### src/rtl/switch_irq_pkg.sv
// Shared definitions for the DIP-switch interrupt controller.
//   DEFAULT_BASE_ADDR : byte address of DATA word 0 on the MIPS bridge
//   CNT_W             : width of each per-byte debounce counter
//   off_ie / off_is   : byte offsets of the IE and IS registers, which sit
//                       directly after the N_WORDS data words
package switch_irq_pkg;

  localparam logic [31:0] DEFAULT_BASE_ADDR = 32'h0000_7f2c;
  localparam int          CNT_W             = 16;

  function automatic logic [31:0] off_ie(input int n_words);
    return 32'(4 * n_words);
  endfunction

  function automatic logic [31:0] off_is(input int n_words);
    return 32'(4 * n_words + 4);
  endfunction

endpackage

### src/rtl/switch_debounce.sv
// One 8-bit switch group: polarity fix, two-flop synchroniser, debounce
// counter and the accepted (stable) value.
//   clk, reset  : system clock, asynchronous active-high reset
//   i_raw       : raw switch pins for this group
//   o_stable    : debounced value
//   o_changed   : high in the cycle whose rising edge loads a new stable value
module switch_debounce
  import switch_irq_pkg::*;
#(
  parameter int DEBOUNCE_CYCLES = 4,
  parameter bit ACTIVE_LOW      = 1'b1
) (
  input  logic       clk,
  input  logic       reset,
  input  logic [7:0] i_raw,
  output logic [7:0] o_stable,
  output logic       o_changed
);

  localparam logic [7:0]       INV_MASK = ACTIVE_LOW ? 8'hFF : 8'h00;
  localparam logic [CNT_W-1:0] CNT_LAST = CNT_W'(DEBOUNCE_CYCLES - 1);

  logic [7:0]       r_sync_p0;
  logic [7:0]       r_sync_p1;
  logic [7:0]       r_stable;
  logic [CNT_W-1:0] r_cnt;
  logic             w_diff;
  logic             w_accept;

  // The count only tracks "how long has sync differed from stable"; the
  // mismatching value itself may wander without restarting it.
  assign w_diff   = (r_sync_p1 != r_stable);
  assign w_accept = w_diff && (r_cnt == CNT_LAST);

  always_ff @(posedge clk or posedge reset) begin
    if (reset) begin
      r_sync_p0 <= '0;
      r_sync_p1 <= '0;
      r_stable  <= '0;
      r_cnt     <= '0;
    end else begin
      // stage p0: capture pins, stage p1: metastability settle
      r_sync_p0 <= i_raw ^ INV_MASK;
      r_sync_p1 <= r_sync_p0;
      // debounce stage
      if (!w_diff) begin
        r_cnt <= '0;
      end else if (w_accept) begin
        r_stable <= r_sync_p1;
        r_cnt    <= '0;
      end else begin
        r_cnt <= r_cnt + 1'b1;
      end
    end
  end

  assign o_stable  = r_stable;
  assign o_changed = w_accept;

endmodule

### src/rtl/switch_irq_ctrl.sv
// Memory-mapped DIP-switch controller with per-group change interrupts.
//   clk, reset : system clock, asynchronous active-high reset
//   Addr/WE/Din: bridge write port (byte address, Addr[1:0] ignored)
//   Dout       : combinational read data for Addr (0 outside the window)
//   IRQ        : OR of pending-and-enabled group interrupts
//   dip_switch : raw pins, byte k on bits [8k+7:8k]
// Map: DATA[0..N_WORDS-1] (RO), IE (RW), IS (write-1-to-clear).
module switch_irq_ctrl
  import switch_irq_pkg::*;
#(
  parameter int          N_BYTES         = 8,
  parameter int          DEBOUNCE_CYCLES = 4,
  parameter bit          ACTIVE_LOW      = 1'b1,
  parameter logic [31:0] BASE_ADDR       = DEFAULT_BASE_ADDR
) (
  input  logic                   clk,
  input  logic                   reset,
  input  logic [31:0]            Addr,
  input  logic                   WE,
  input  logic [31:0]            Din,
  output logic [31:0]            Dout,
  output logic                   IRQ,
  input  logic [8*N_BYTES-1:0]   dip_switch
);

  localparam int          N_WORDS  = N_BYTES / 4;
  localparam logic [31:0] OFF_IE_L = off_ie(N_WORDS);
  localparam logic [31:0] OFF_IS_L = off_is(N_WORDS);
  localparam logic [31:0] SPAN     = OFF_IS_L + 32'd4;

  logic [8*N_BYTES-1:0] w_stable;
  logic [N_BYTES-1:0]   w_changed;
  logic [N_BYTES-1:0]   r_ie;
  logic [N_BYTES-1:0]   r_is;
  logic [31:0]          w_off;
  logic [31:0]          w_word_off;
  logic                 w_hit;
  logic                 w_wr_ie;
  logic                 w_wr_is;
  logic [N_BYTES-1:0]   w_clr;

  for (genvar k = 0; k < N_BYTES; k++) begin : g_byte
    switch_debounce #(
      .DEBOUNCE_CYCLES (DEBOUNCE_CYCLES),
      .ACTIVE_LOW      (ACTIVE_LOW)
    ) u_debounce (
      .clk       (clk),
      .reset     (reset),
      .i_raw     (dip_switch[8*k +: 8]),
      .o_stable  (w_stable[8*k +: 8]),
      .o_changed (w_changed[k])
    );
  end

  // Subtracting first keeps the window test a single unsigned compare and
  // makes the decode independent of where BASE_ADDR sits.
  assign w_off      = Addr - BASE_ADDR;
  assign w_hit      = (Addr >= BASE_ADDR) && (w_off < SPAN);
  assign w_word_off = {w_off[31:2], 2'b00};
  assign w_wr_ie    = WE && w_hit && (w_word_off == OFF_IE_L);
  assign w_wr_is    = WE && w_hit && (w_word_off == OFF_IS_L);
  assign w_clr      = w_wr_is ? Din[N_BYTES-1:0] : '0;

  always_ff @(posedge clk or posedge reset) begin
    if (reset) begin
      r_ie <= '0;
      r_is <= '0;
    end else begin
      if (w_wr_ie) begin
        r_ie <= Din[N_BYTES-1:0];
      end
      // OR-ing the new events after the clear lets a same-edge set win.
      r_is <= (r_is & ~w_clr) | w_changed;
    end
  end

  always_comb begin
    Dout = '0;
    if (w_hit) begin
      if (w_word_off == OFF_IE_L) begin
        Dout[N_BYTES-1:0] = r_ie;
      end else if (w_word_off == OFF_IS_L) begin
        Dout[N_BYTES-1:0] = r_is;
      end else begin
        for (int w = 0; w < N_WORDS; w++) begin
          if (w_word_off == 32'(4 * w)) begin
            Dout = w_stable[32*w +: 32];
          end
        end
      end
    end
  end

  assign IRQ = |(r_ie & r_is);

endmodule

### config.mk
export PLATFORM = asap7
export DESIGN_NAME = switch_irq_ctrl
export DESIGN_NICKNAME = d
export VERILOG_FILES = /design/src/rtl/switch_irq_pkg.sv /design/src/rtl/switch_debounce.sv /design/src/rtl/switch_irq_ctrl.sv
export SDC_FILE = /design/constraint.sdc
export NUM_CORES = 1
export LEC_CHECK = 0
export ABC_CLOCK_PERIOD_IN_PS = 760
export BUFFER_PORTS_ARGS = -buffer_cell BUFx2_ASAP7_75t_R
export CORE_ASPECT_RATIO = 1.5
export CORE_MARGIN = 1
export CORE_UTILIZATION = 45
export CORNER = BC
export CTS_CLUSTER_DIAMETER = 30
export DETAILED_ROUTE_END_ITERATION = 8
export PLACE_DENSITY = 0.65
export SYNTH_ARGS = -nofsm -noshare
export SYNTH_HDL_FRONTEND = slang
export SYNTH_SLANG_ARGS = --single-unit
### constraint.sdc
# times in ps, capacitances in fF
create_clock -name clk -period 760 [get_ports clk]
set_input_delay 76 -clock clk [delete_from_list [all_inputs] [get_ports clk]]
set_output_delay 76 -clock clk [all_outputs]
set_load 2 [all_outputs]
; ---- After elaboration in Yosys (flattened, before gate mapping)
; Cells that the tools add are included.
[word_totals]
wordCells = 122
inputBits = 131
out_inout_bits = 33
reg_bits = 336
[classes]
eq_ne = 19
muxes = 24
n_lt_le_gt_ge = 2
n_bitwise = 12
reduce_logical = 22
n_addsub = 9
[ops]
columns = op, count
row1 = $mux W16, 16
row2 = $add A16 B1 Y16 const B, 8
row3 = $eq A16 B2 Y1 const B, 8
row4 = $mux W32, 3
row5 = $not A8 Y8, 9
row6 = $ne A8 B8 Y1, 8
row7 = $eq A30 B2 Y1 const B, 2
row8 = $mux W24, 2
row9 = $ge A32 B15 Y1 const B, 1
row10 = $logic_not A32 Y1, 1
row11 = $lt A32 B5 Y1 const B, 1
row12 = $sub A32 B15 Y32 const B, 1
row13 = $eq A30 B1 Y1 const B, 1
row14 = $mux W8, 3
row15 = $and A8 B8 Y8, 2
row16 = $reduce_and A2 Y1, 8
row17 = $logic_and A1 B1 Y1, 12
row18 = $or A8 B8 Y8, 1
row19 = $reduce_or A8 Y1, 1

; ---- Logic depth before layout (Yosys ltp)
; Gate-level depths: netlist (run 1).
[logic_depth]
word_depth = 9
mapped_depth = 10
depth_no_buf = 8

; ---- Modules after synthesis
; From an unflattened synthesis (run 1), not the netlist that was laid out.
[unflattened]
hier_cells = 1458
hier_area_um2 = 229.241
[modules_own_cells]
columns = mod, area_each_um2, cells_per_inst, n_inst, seq_area_each_um2
row1 = switch_debounce at g_byte[1].u_debounce ..., 25.048, 150, 7, 15.163
row2 = switch_irq_ctrl, 29.000, 259, 1, 6.065
row3 = switch_debounce at g_byte[0].u_debounce, 24.903, 149, 1, 15.163

; ---- Least setup slack after synthesis (run 1)
; Ideal clock, no wire load.
[synth_timing]
path_type = in2out
from = input port Addr[21]
to = output port Dout[7]
path_stages = 9
arrival_ps = 301.5
path_buffers = 1
required_time_ps = 684.0
path_slack_ps = 382.5
path_cell_list = OR5x1 OR3x1 OR4x1 OAI21x1 AND4x2 AND4x2 BUFx6f AO221x1 AO32x2
[synth_via]
elab_chain_len = 7
elab_cells_between_ends = 13
cone_classes = 1 x add/sub / 2 x order compare / 3 x eq/ne / 5 x mux / 2 x reduce/logical
[synth_rtl]
columns = element, line
row1 = start: declaration, switch_irq_ctrl.sv:18  ; input logic [31:0] Addr,
row2 = "parallel branches: the longest is 6 deep, another holds $sub A32 B15 Y32", -
row3 = $mux W32 (*), switch_irq_ctrl.sv:79  ; if (w_hit) begin
row4 = end: declaration, switch_irq_ctrl.sv:21  ; output logic [31:0] Dout,
; Every way passes the cells marked *.

; ---- Final worst setup path (run 1)
; Ends and elaborated chain as after synthesis.

==> flow_metrics.py, run 1 <==
metrics = {
    "detailed_routing": {
        "drc_errors": 0,
        "viasPerCell": 6.74,
        "first_iter_violations": 419,
        "final_antenna_net_count": 0,
        "first_pass_iters": 4,
        "wl_um": 4010,
        "wl_per_cell_um": 1.97,
        "num_vias": 13705,
    },
    "worst_setup_path": {
        "crit_slowest_cell": "AND4x2",
        "cp_top_family": "simple AND/OR/NAND/NOR gates",
        "crit_buf_inv": 2,
        "slowest_delay_ps": 71,
        "required_ps": 684,
        "endpoint_kind": "output pin",
        "start_kind": "primary input",
        "cp_max_fo": 34,
        "crit_chain": "BUFx2 -> OR5x1 -> OR3x1 -> OR4x1 -> OAI21x1 -> AND4x2 -> AND4x2 -> AO221x1 -> AO32x2 -> BUFx2",
        "critPathKind": "primary input to output pin",
        "worstPathArrival_ps": 405,
    },
    "power": {
        "p_leak_nw": 122,
        "vdd_drop_max_uv": 2310,
        "powerDensity_nw_per_um2": 7030,
    },
    "placement": {
        "place_congestion": 0.555,
        "hpwl_um": 2900,
        "io_buffers": 137,
        "dp_slack_ps": 284,
        "dpl_cell_area_um2": 248,
    },
    "global_routing": {
        "grt_use_m3_pct": 17.9,
        "grt_overflow": 0,
        "grt_pass1_wl_um": 6460,
        "grt_max_degree": 137,
        "track_usage_pct": 8.32,
        "busiest_layer": "M2",
        "grt_pass1_vias": 12770,
        "use_m2_pct": 19.0,
        "use_m4_pct": 2.10,
    },
    "synth": {
        "synth_cells": 1357,
        "seq_area_frac_synth_pct": 58.0,
        "ys.warnings.count": 1,
        "synth_most_common_cell": "DFFASRHQNx1",
        "synth_top_area_cell": "DFFASRHQNx1",
        "synth_area_per_cell_um2": 0.162,
        "synth_xor_area_share_pct": 6.42,
        "synth.distinct_cells": 32,
        "yosys.area_share.simple_pct": 21.8,
        "syn_area_um2": 220,
        "synthAdderAreaFrac_pct": 0,
        "synth_comb_area_leader": "simple AND/OR/NAND/NOR gates",
        "ys.flop_type": "DFFASRHQNx1",
        "yosys-top-cells-area": "DFFASRHQNx1, NAND2x1, AND3x1",
        "ys_seq_elements": 336,
        "synth_top_cell_area_share_pct": 58.0,
        "synth.top_cells.by_count": "DFFASRHQNx1, INVx1, NAND2x1",
        "synth_compound_gate_area_share_pct": 8.13,
        "synth-async-reset-ratio_pct": 100,
    },
    "sta": {
        "drv_slew": 0,
        "maxSlewHeadroom_pct": 30.5,
        "holdWs_ps": 8.71,
        "fin_ws_ps": 279,
        "finalSetupViolations": 0,
        "grt_setup_unrepaired": "no",
        "timing.setup.tns_ps": 0,
        "finClkSkew_ps": 7.52,
        "min_period_ps": 481,
        "fmax_mhz": 2080,
        "finalCritPeriodShare_pct": 63.3,
        "report.final.hold_viol_count": 0,
        "tightest_slew_ps": 223,
    },
    "clock_network": {
        "cts_buffers": 18,
        "cts_tree": "built",
        "clkSinkCount": 336,
        "post_cts_resized": 0,
        "clock_latency_ps": 69,
        "ctsHoldBuffers": 0,
        "clockRootBuffer": "BUFx8",
        "htreeDepth": 1,
        "cts_buffer_depth": 3,
        "cts_setup_buffers": 0,
        "path_clk_slew_ps": 18,
    },
    "die": {
        "die_w_um": 20.0,
        "start_util_pct": 45.7,
        "core_area_um2": 481,
        "die_area_um2": 582,
        "die_h_um": 29.1,
        "num_io_pins": 164,
        "rows": 99,
    },
    "layout": {
        "drive_gt1_share_pct": 24.1,
        "design_area_um2": 256,
        "num-nets-final": 1954,
        "fill_cells": 2417,
        "fin_util_pct": 53.2,
        "area_growth_pct": 16.4,
        "diodes": 0,
    },
    "job": {
        "cap_viol_max_count": 0,
    },
    "worst_hold_path": {
        "min_path_type": "primary input to flop",
    },
    "status": {
        "status": "complete, no violations",
    },
}
==> cells by family after synthesis <==
logic type / after synthesis
AO/OA/AOI/OAI: 154
XOR/XNOR: 88
buffers and inverters: 253
flip-flops: 336
other: 1
AND/OR/NAND/NOR: 525
==> sequential cells by signal, indices dropped and copies added (netlist names) <==
| register | count |
|---|---|
| g_byte.u_debounce.o_stable | 64 |
| g_byte.u_debounce.r_cnt | 128 |
| g_byte.u_debounce.r_sync_p0 | 64 |
| g_byte.u_debounce.r_sync_p1 | 64 |
| r_ie | 8 |
| r_is | 8 |
==> worst register-to-register path: cells and delay by family (launching register included) <==
family | cells | stage delay [ps]
and+or+nand+nor | 7 | 211
DFF | 1 | 59
xor gates and xnor gates | 1 | 26
==> through the flow <==
stage,cells,power (mW)
after floorplan,1692,1.28
after global placement,2000,1.32
after detailed placement,2000,1.32
after CTS,2032,1.80
after global routing,2033,1.85
final,2033,1.80
==> path summary, 6_finish.rpt <==
kind	start	to	slack, ps	depth (start not counted)
min in group asynchronous	reset	g_byte[0].u_debounce.r_sync_p0[5]	24	2
min	dip_switch[30]	g_byte[3].u_debounce.r_sync_p0[6]	9	2
max reg2reg	g_byte[4].u_debounce.r_cnt[0]	g_byte[4].u_debounce.r_cnt[15]	448	8
min reg2reg	g_byte[5].u_debounce.r_sync_p0[0]	g_byte[5].u_debounce.r_sync_p1[0]	26	1
max	Addr[21]	Dout[7]	279	10
max in group asynchronous	reset	g_byte[6].u_debounce.r_cnt[11]	591	3
==> report_power, final <==
| part | total [mW] | leakage, nW | switching, mW | internal [mW] |
|---|---|---|---|---|
| registers | 0.866 | 38.9 | 0.131 | 0.735 |
| logic | 0.446 | 75.7 | 0.170 | 0.276 |
| clock network | 0.484 | 7.04 | 0.235 | 0.249 |
==> layout by cell type, fill, tap and decap left out, types with 6 or more instances in the layout <==
cell	n
OA21x2	76
AND5x1	26
OR3x1	49
NAND2x1	172
AO33x2	24
BUFx16f	17
BUFx8	6
AO221x1	8
OR4x1	18
AND3x1	121
AND4x1	37
OAI21x1	28
XNOR2x2	64
TIEHIx1	336
INVx1	222
AND2x2	33
OR2x2	41
XOR2x2	24
NOR2x1	13
DFFASRHQNx1	336
BUFx2	141
OR5x1	11
==> cell type report <==
type,instances,area (um^2),area share [%]
tie,336,14.7,5.75
inverter,223,9.78,3.83
clock buffer,27,6.71,2.62
timing repair buffer,141,10.6,4.16
multi-input combinational,767,80.0,31.3
sequential,336,127,49.8
tap,198,5.77,2.26
clock inverter,5,0.802,0.314
==> routing by layer <==
metal,vias up,wire (um),part of all wire (%)
M5,2,87,2.2
M6,0,3,0.075
M3,688,2110,53
M4,71,379,9.4
M7,-,0,0
M1,5083,-,-
M2,7861,1430,36
No activity file was read; power rests on OpenSTA's default activity.
==> run 2, diff against run 1 <==
- ABC_CLOCK_PERIOD_IN_PS: 760 -> 440
- PLACE_DENSITY: 0.65 -> 0.68
- clock period: 760 -> 440 ps (I/O delays scaled with it)
==> flow_metrics.py, run 2 (synthesis gave the netlist of run 1 again) <==
metrics = {
    "detailed_routing": {
        "viasPerCell": 6.55,
        "wl_um": 4120,
        "first_iter_violations": 410,
        "first_pass_iters": 4,
        "drc_errors": 0,
        "final_antenna_net_count": 0,
        "wl_per_cell_um": 1.85,
        "num_vias": 14627,
    },
    "die": {
        "die_w_um": 20.0,
        "num_io_pins": 164,
        "core_area_um2": 481,
        "die_area_um2": 582,
        "die_h_um": 29.1,
        "start_util_pct": 45.7,
        "rows": 99,
    },
    "sta": {
        "drv_slew": 0,
        "finalCritPeriodShare_pct": 89.4,
        "report.final.hold_viol_count": 0,
        "fmax_mhz": 2540,
        "maxSlewHeadroom_pct": 28.8,
        "timing.setup.tns_ps": 0,
        "min_period_ps": 393,
        "finalSetupViolations": 0,
        "tightest_slew_ps": 228,
        "finClkSkew_ps": 7.18,
        "grt_setup_unrepaired": "no",
    },
    "job": {
        "cap_viol_max_count": 0,
    },
    "worst_setup_path": {
        "cp_max_fo": 24,
        "critPathKind": "primary input to output pin",
        "endpoint_kind": "output pin",
        "slowest_delay_ps": 67,
        "worstPathArrival_ps": 349,
        "r2r_slack_ps": 127,
        "timing.reg2reg.worst_path_depth": 8,
        "crit_chain": "BUFx2 -> OR5x1 -> OR3x1 -> OR4x1 -> OAI21x1 -> AND4x2 -> AND4x2 -> AO221x1 -> AO32x2 -> BUFx2",
        "required_ps": 396,
        "crit_slowest_cell": "AND4x2",
        "timing.rr.end": "g_byte[2].u_debounce.r_cnt[15]",
        "r2r_start": "g_byte[2].u_debounce.r_cnt[0]",
        "start_kind": "primary input",
    },
    "power": {
        "powerDensity_nw_per_um2": 11700,
        "power_mw": 3.18,
        "vdd_drop_max_uv": 4900,
        "p_leak_nw": 131,
    },
    "global_routing": {
        "grt_pass1_vias": 13864,
        "grt_max_degree": 90,
        "track_usage_pct": 8.51,
        "grt_pass1_wl_um": 6670,
        "grt_overflow": 0,
    },
    "layout": {
        "area_growth_pct": 23.3,
        "largest_register_ffs": 128,
        "final_common_cell": "BUFx2",
        "largest_register": "g_byte.u_debounce.r_cnt",
        "fill_cells": 2260,
        "fin_util_pct": 56.4,
        "final_cell_mix": "BUFx2, DFFASRHQNx1, TIEHIx1",
        "drive_gt1_share_pct": 31.6,
        "diodes": 0,
        "num-nets-final": 2156,
    },
    "worst_hold_path": {
        "min_path_type": "primary input to flop",
        "whs_endpoint": "g_byte[7].u_debounce.r_sync_p0[1]",
        "min_from": "dip_switch[57]",
        "min_path_cells": 4,
    },
    "clock_network": {
        "htreeDepth": 1,
        "clockRootBuffer": "BUFx8",
        "post_cts_resized": 0,
        "clock_latency_ps": 68,
        "cts_tree": "built",
        "cts_buffers": 18,
        "clkSinkCount": 336,
        "path_clk_slew_ps": 15,
        "cts_buffer_depth": 3,
    },
    "placement": {
        "hpwl_um": 2840,
        "io_buffers": 137,
        "place_congestion": 0.564,
    },
    "status": {
        "status": "complete, no violations",
    },
}
## run 2: cell types whose count changed in the layout (fill, tap and decap cells not counted), sizes merged
| cell | before | now |
|---|---|---|
| BUF | 168 | 370 |
| CKINVDC | 1 | 2 |
| INV | 227 | 225 |
## run 2: worst max-delay path: cells and delay by family
family,cells,cell delay [ps]
AO/OA/AOI/OAI,3,59
buffers and inverters,2,27
AND/OR/NAND/NOR,5,212
## run 2: cell type report
cell class              instances  area, um^2  share of cell area (%)
flip-flops and latches        336         127                    47.0
multi-input cells             767        80.0                    29.5
repair buffers                343        25.3                    9.33
tie cells                     336        14.7                    5.42
inverters                     223        9.83                    3.63
clock buffers                  27        7.09                    2.62
well taps                     198        5.77                    2.13
clock inverters                 4       0.919                   0.339
## run 2: routing by layer
layer	wire (um)	vias up	global-route usage [%]
M6	0	0	0
M7	0	-	0
M3	2240	734	19.2
M5	80	0	1.44
M4	376	66	1.83
M1	-	5486	-
M2	1420	8341	18.8
## run 2: worst max path at each step
stage | start | to | slack, ps
after detailed placement | Addr[21] | Dout[7] | 52
final | Addr[21] | Dout[7] | 47
after global placement | Addr[21] | Dout[7] | 54
after global routing | Addr[21] | Dout[7] | 40
after floorplan | reset | g_byte[0].u_debounce.o_stable[0] | 78
after CTS | Addr[21] | Dout[7] | 51
## run 2: stage by stage
stage	setup slack (ps)	instance area (um^2)	hold slack, ps	cells
after global routing	40.1	271	1.36	2234
final	46.6	271	3.12	2234
after CTS	51.0	271	0.183	2230
after detailed placement	51.7	248	31.1	2004
after floorplan	78.1	234	30.8	1692
after global placement	54.4	248	31.0	2004
## run 2: what timing repair did
item / 4_1_cts / 5_1_grt
setup buffers: 0 / 0
endpoints found under the hold margin: 99 / 4
hold buffers: 195 / 4
## run 2: report_power, final
part           leakage, nW  internal, mW  switching (mW)
Combinational         84.5         0.507           0.306
Sequential            38.9          1.27           0.228
Clock                 7.44         0.460           0.406
==> run 3, diff against run 2 <==
- ABC_AREA: unset -> 1
- PLACE_DENSITY: 0.68 -> 0.67
==> flow_metrics.py, run 3 <==
metrics = {
    "worst_setup_path": {
        "timing.reg2reg.worst_path_depth": 11,
        "critical_path.most_common_cell": "NAND2x1",
        "crit_slowest_cell": "INVx3",
        "start_kind": "primary input",
        "r2r_start": "g_byte[7].u_debounce.r_cnt[0]",
        "endpoint_kind": "output pin",
        "critPathKind": "primary input to output pin",
        "slowest_delay_ps": 31,
        "crit_chain": "BUFx2 -> NAND2x1 -> NOR2x1 -> NAND2x1 -> INVx1 -> NAND2x1 -> AOI21x1 -> NAND2x1 -> NOR2x1 -> NAND2x2 -> NOR2x2 -> NAND2x2 -> INVx3 -> AOI22x1 -> NOR2x1 -> BUFx2",
        "required_ps": 396,
        "cp_max_fo": 24,
        "timing.rr.end": "g_byte[7].u_debounce.r_cnt[14]",
        "worstPathArrival_ps": 326,
        "r2r_slack_ps": 171,
    },
    "sta": {
        "finalCritPeriodShare_pct": 84.1,
        "holdWs_ps": -5.64,
        "fmax_mhz": 2700,
        "fin_ws_ps": 70.0,
        "min_period_ps": 370,
        "finClkSkew_ps": 8.58,
        "tightest_slew_ps": 454,
        "drv_slew": 79,
        "maxSlewHeadroom_pct": -41.9,
        "report.final.hold_viol_count": 8,
        "finalSetupViolations": 0,
        "timing.setup.tns_ps": 0,
        "grt_setup_unrepaired": "no",
    },
    "synth": {
        "synth-async-reset-ratio_pct": 100,
        "synth_most_common_cell": "INVx1",
        "synth.top_cells.by_count": "INVx1, DFFASRHQNx1, NAND2x1",
        "ys.warnings.count": 1,
        "synth.distinct_cells": 31,
        "seq_area_frac_synth_pct": 53.7,
        "ys.flop_type": "DFFASRHQNx1",
        "yosys-top-cells-area": "DFFASRHQNx1, INVx1, NAND2x1",
        "syn_area_um2": 237,
        "synth_area_per_cell_um2": 0.146,
        "synth_cells": 1623,
        "ys_seq_elements": 336,
        "synth_top_cell_area_share_pct": 53.7,
        "synth_top_area_cell": "DFFASRHQNx1",
    },
    "die": {
        "rows": 103,
        "num_io_pins": 164,
        "core_area_um2": 520,
        "start_util_pct": 45.6,
        "die_area_um2": 624,
        "die_w_um": 20.7,
        "die_h_um": 30.1,
    },
    "detailed_routing": {
        "num_vias": 15371,
        "first_pass_iters": 4,
        "first_iter_violations": 253,
        "wl_per_cell_um": 1.72,
        "viasPerCell": 6.11,
        "drc_errors": 0,
        "wl_um": 4330,
        "final_antenna_net_count": 0,
    },
    "power": {
        "seqPwrFrac_pct": 46.6,
        "vdd_drop_max_uv": 5000,
        "p_sw_uw": 980,
        "pwr-share-clk_pct": 26.4,
        "pwr-share-comb_pct": 27.0,
        "power_mw": 3.12,
        "powerDensity_nw_per_um2": 10800,
        "p_sw_share_pct": 31.4,
        "p_leak_nw": 135,
        "internal-power_mw": 2.14,
    },
    "layout": {
        "area_growth_pct": 21.6,
        "final_cell_mix": "INVx1, DFFASRHQNx1, TIEHIx1",
        "final_common_cell": "INVx1",
        "num-nets-final": 2428,
        "fin_cells": 2515,
        "diodes": 0,
        "largest_register": "g_byte.u_debounce.r_cnt",
        "largest_register_ffs": 128,
        "drive_gt1_share_pct": 23.9,
    },
    "global_routing": {
        "grt_overflow": 0,
        "grt_pass1_vias": 15046,
        "grt_max_degree": 126,
        "track_usage_pct": 8.46,
        "grt_pass1_wl_um": 7060,
    },
    "clock_network": {
        "htreeDepth": 1,
        "clkSinkCount": 336,
        "cts_setup_buffers": 0,
        "path_clk_slew_ps": 14,
        "cts_tree": "built",
        "cts_buffer_depth": 3,
        "cts_buffers": 18,
        "clockRootBuffer": "BUFx8",
        "clock_latency_ps": 69,
    },
    "placement": {
        "dp_slack_ps": 67.6,
        "io_buffers": 137,
        "dpl.cell_count": 2287,
        "place_congestion": 0.554,
        "hpwl_um": 3160,
    },
    "status": {
        "violations": "hold timing, slew limit",
        "status": "complete, but fails checks",
    },
    "worst_hold_path": {
        "min_path_type": "primary input to asynchronous set/reset pin",
    },
    "job": {
        "cap_viol_max_count": 0,
    },
}
==> run 3: cells by family after synthesis <==
kind of cell | Yosys count | share of synthesized area, %
and+or+nand+nor | 593 | 23.7
xor gates and xnor gates | 64 | 4.33
other | 1 | 0.0185
buffers and inverters | 398 | 7.78
AOI/OAI and AO/OA | 231 | 10.5
DFF | 336 | 53.7
==> run 3: through the flow <==
step           instance area, um^2  util (%)
2_1_floorplan                  252         -
3_3_place_gp                   267      51.3
3_5_place_dp                   267      51.3
4_1_cts                        288      55.5
5_1_grt                        288      55.5
6_report                       288      55.5
==> run 3: final cells by class <==
class | count | area [um^2]
Multi-Input combinational cell | 888 | 91.2
Inverter | 375 | 16.6
Clock inverter | 9 | 0.787
Fill cell | 2647 | 231
Tie cell | 336 | 14.7
Sequential cell | 336 | 127
Tap cell | 206 | 6.01
Timing Repair Buffer | 342 | 25.2
Clock buffer | 23 | 6.37
==> run 3: power by group through the flow <==
stage | clock network, mW | registers (mW) | logic (mW)
floorplan | 0 | 1.46 | 0.715
CTS | 0.838 | 1.46 | 0.843
global route | 0.867 | 1.47 | 0.882
global placement | 0 | 1.47 | 0.792
finish | 0.825 | 1.45 | 0.843
detailed placement | 0 | 1.48 | 0.801
==> run 3: per-layer routing <==
metal	wire length, um	part of all wire, %	up-vias	track usage [%]
M2	1500	35	8608	18.0
M1	-	-	6038	-
M5	102	2.4	0	1.63
M6	0	0	0	0
M3	2410	56	647	19.8
M4	311	7.2	78	1.44
M7	0	0	-	0
==> run 3: worst max-delay path by stage <==
| stage | start | end | slack (ps) | depth (start not counted) |
|---|---|---|---|---|
| floorplan | reset | g_byte[0].u_debounce.o_stable[0] | 78 | 1 |
| global placement | Addr[11] | Dout[30] | 68 | 16 |
| detailed placement | Addr[11] | Dout[30] | 68 | 16 |
| CTS | Addr[11] | Dout[30] | 67 | 16 |
| global route | Addr[11] | Dout[30] | 50 | 16 |
| finish | Addr[11] | Dout[30] | 70 | 16 |
==> run 3: timing repair <==
item,4_1_cts,5_1_grt
gates resized for setup,0,0
hold buffers,196,0
endpoints found under the hold margin,84,0
==> run 3: worst max-delay path, delay by kind of cell <==
family,cells,cell delay (ps)
AND/OR/NAND/NOR,10,163
buffers and inverters,4,73
AO/OA/AOI/OAI,2,29
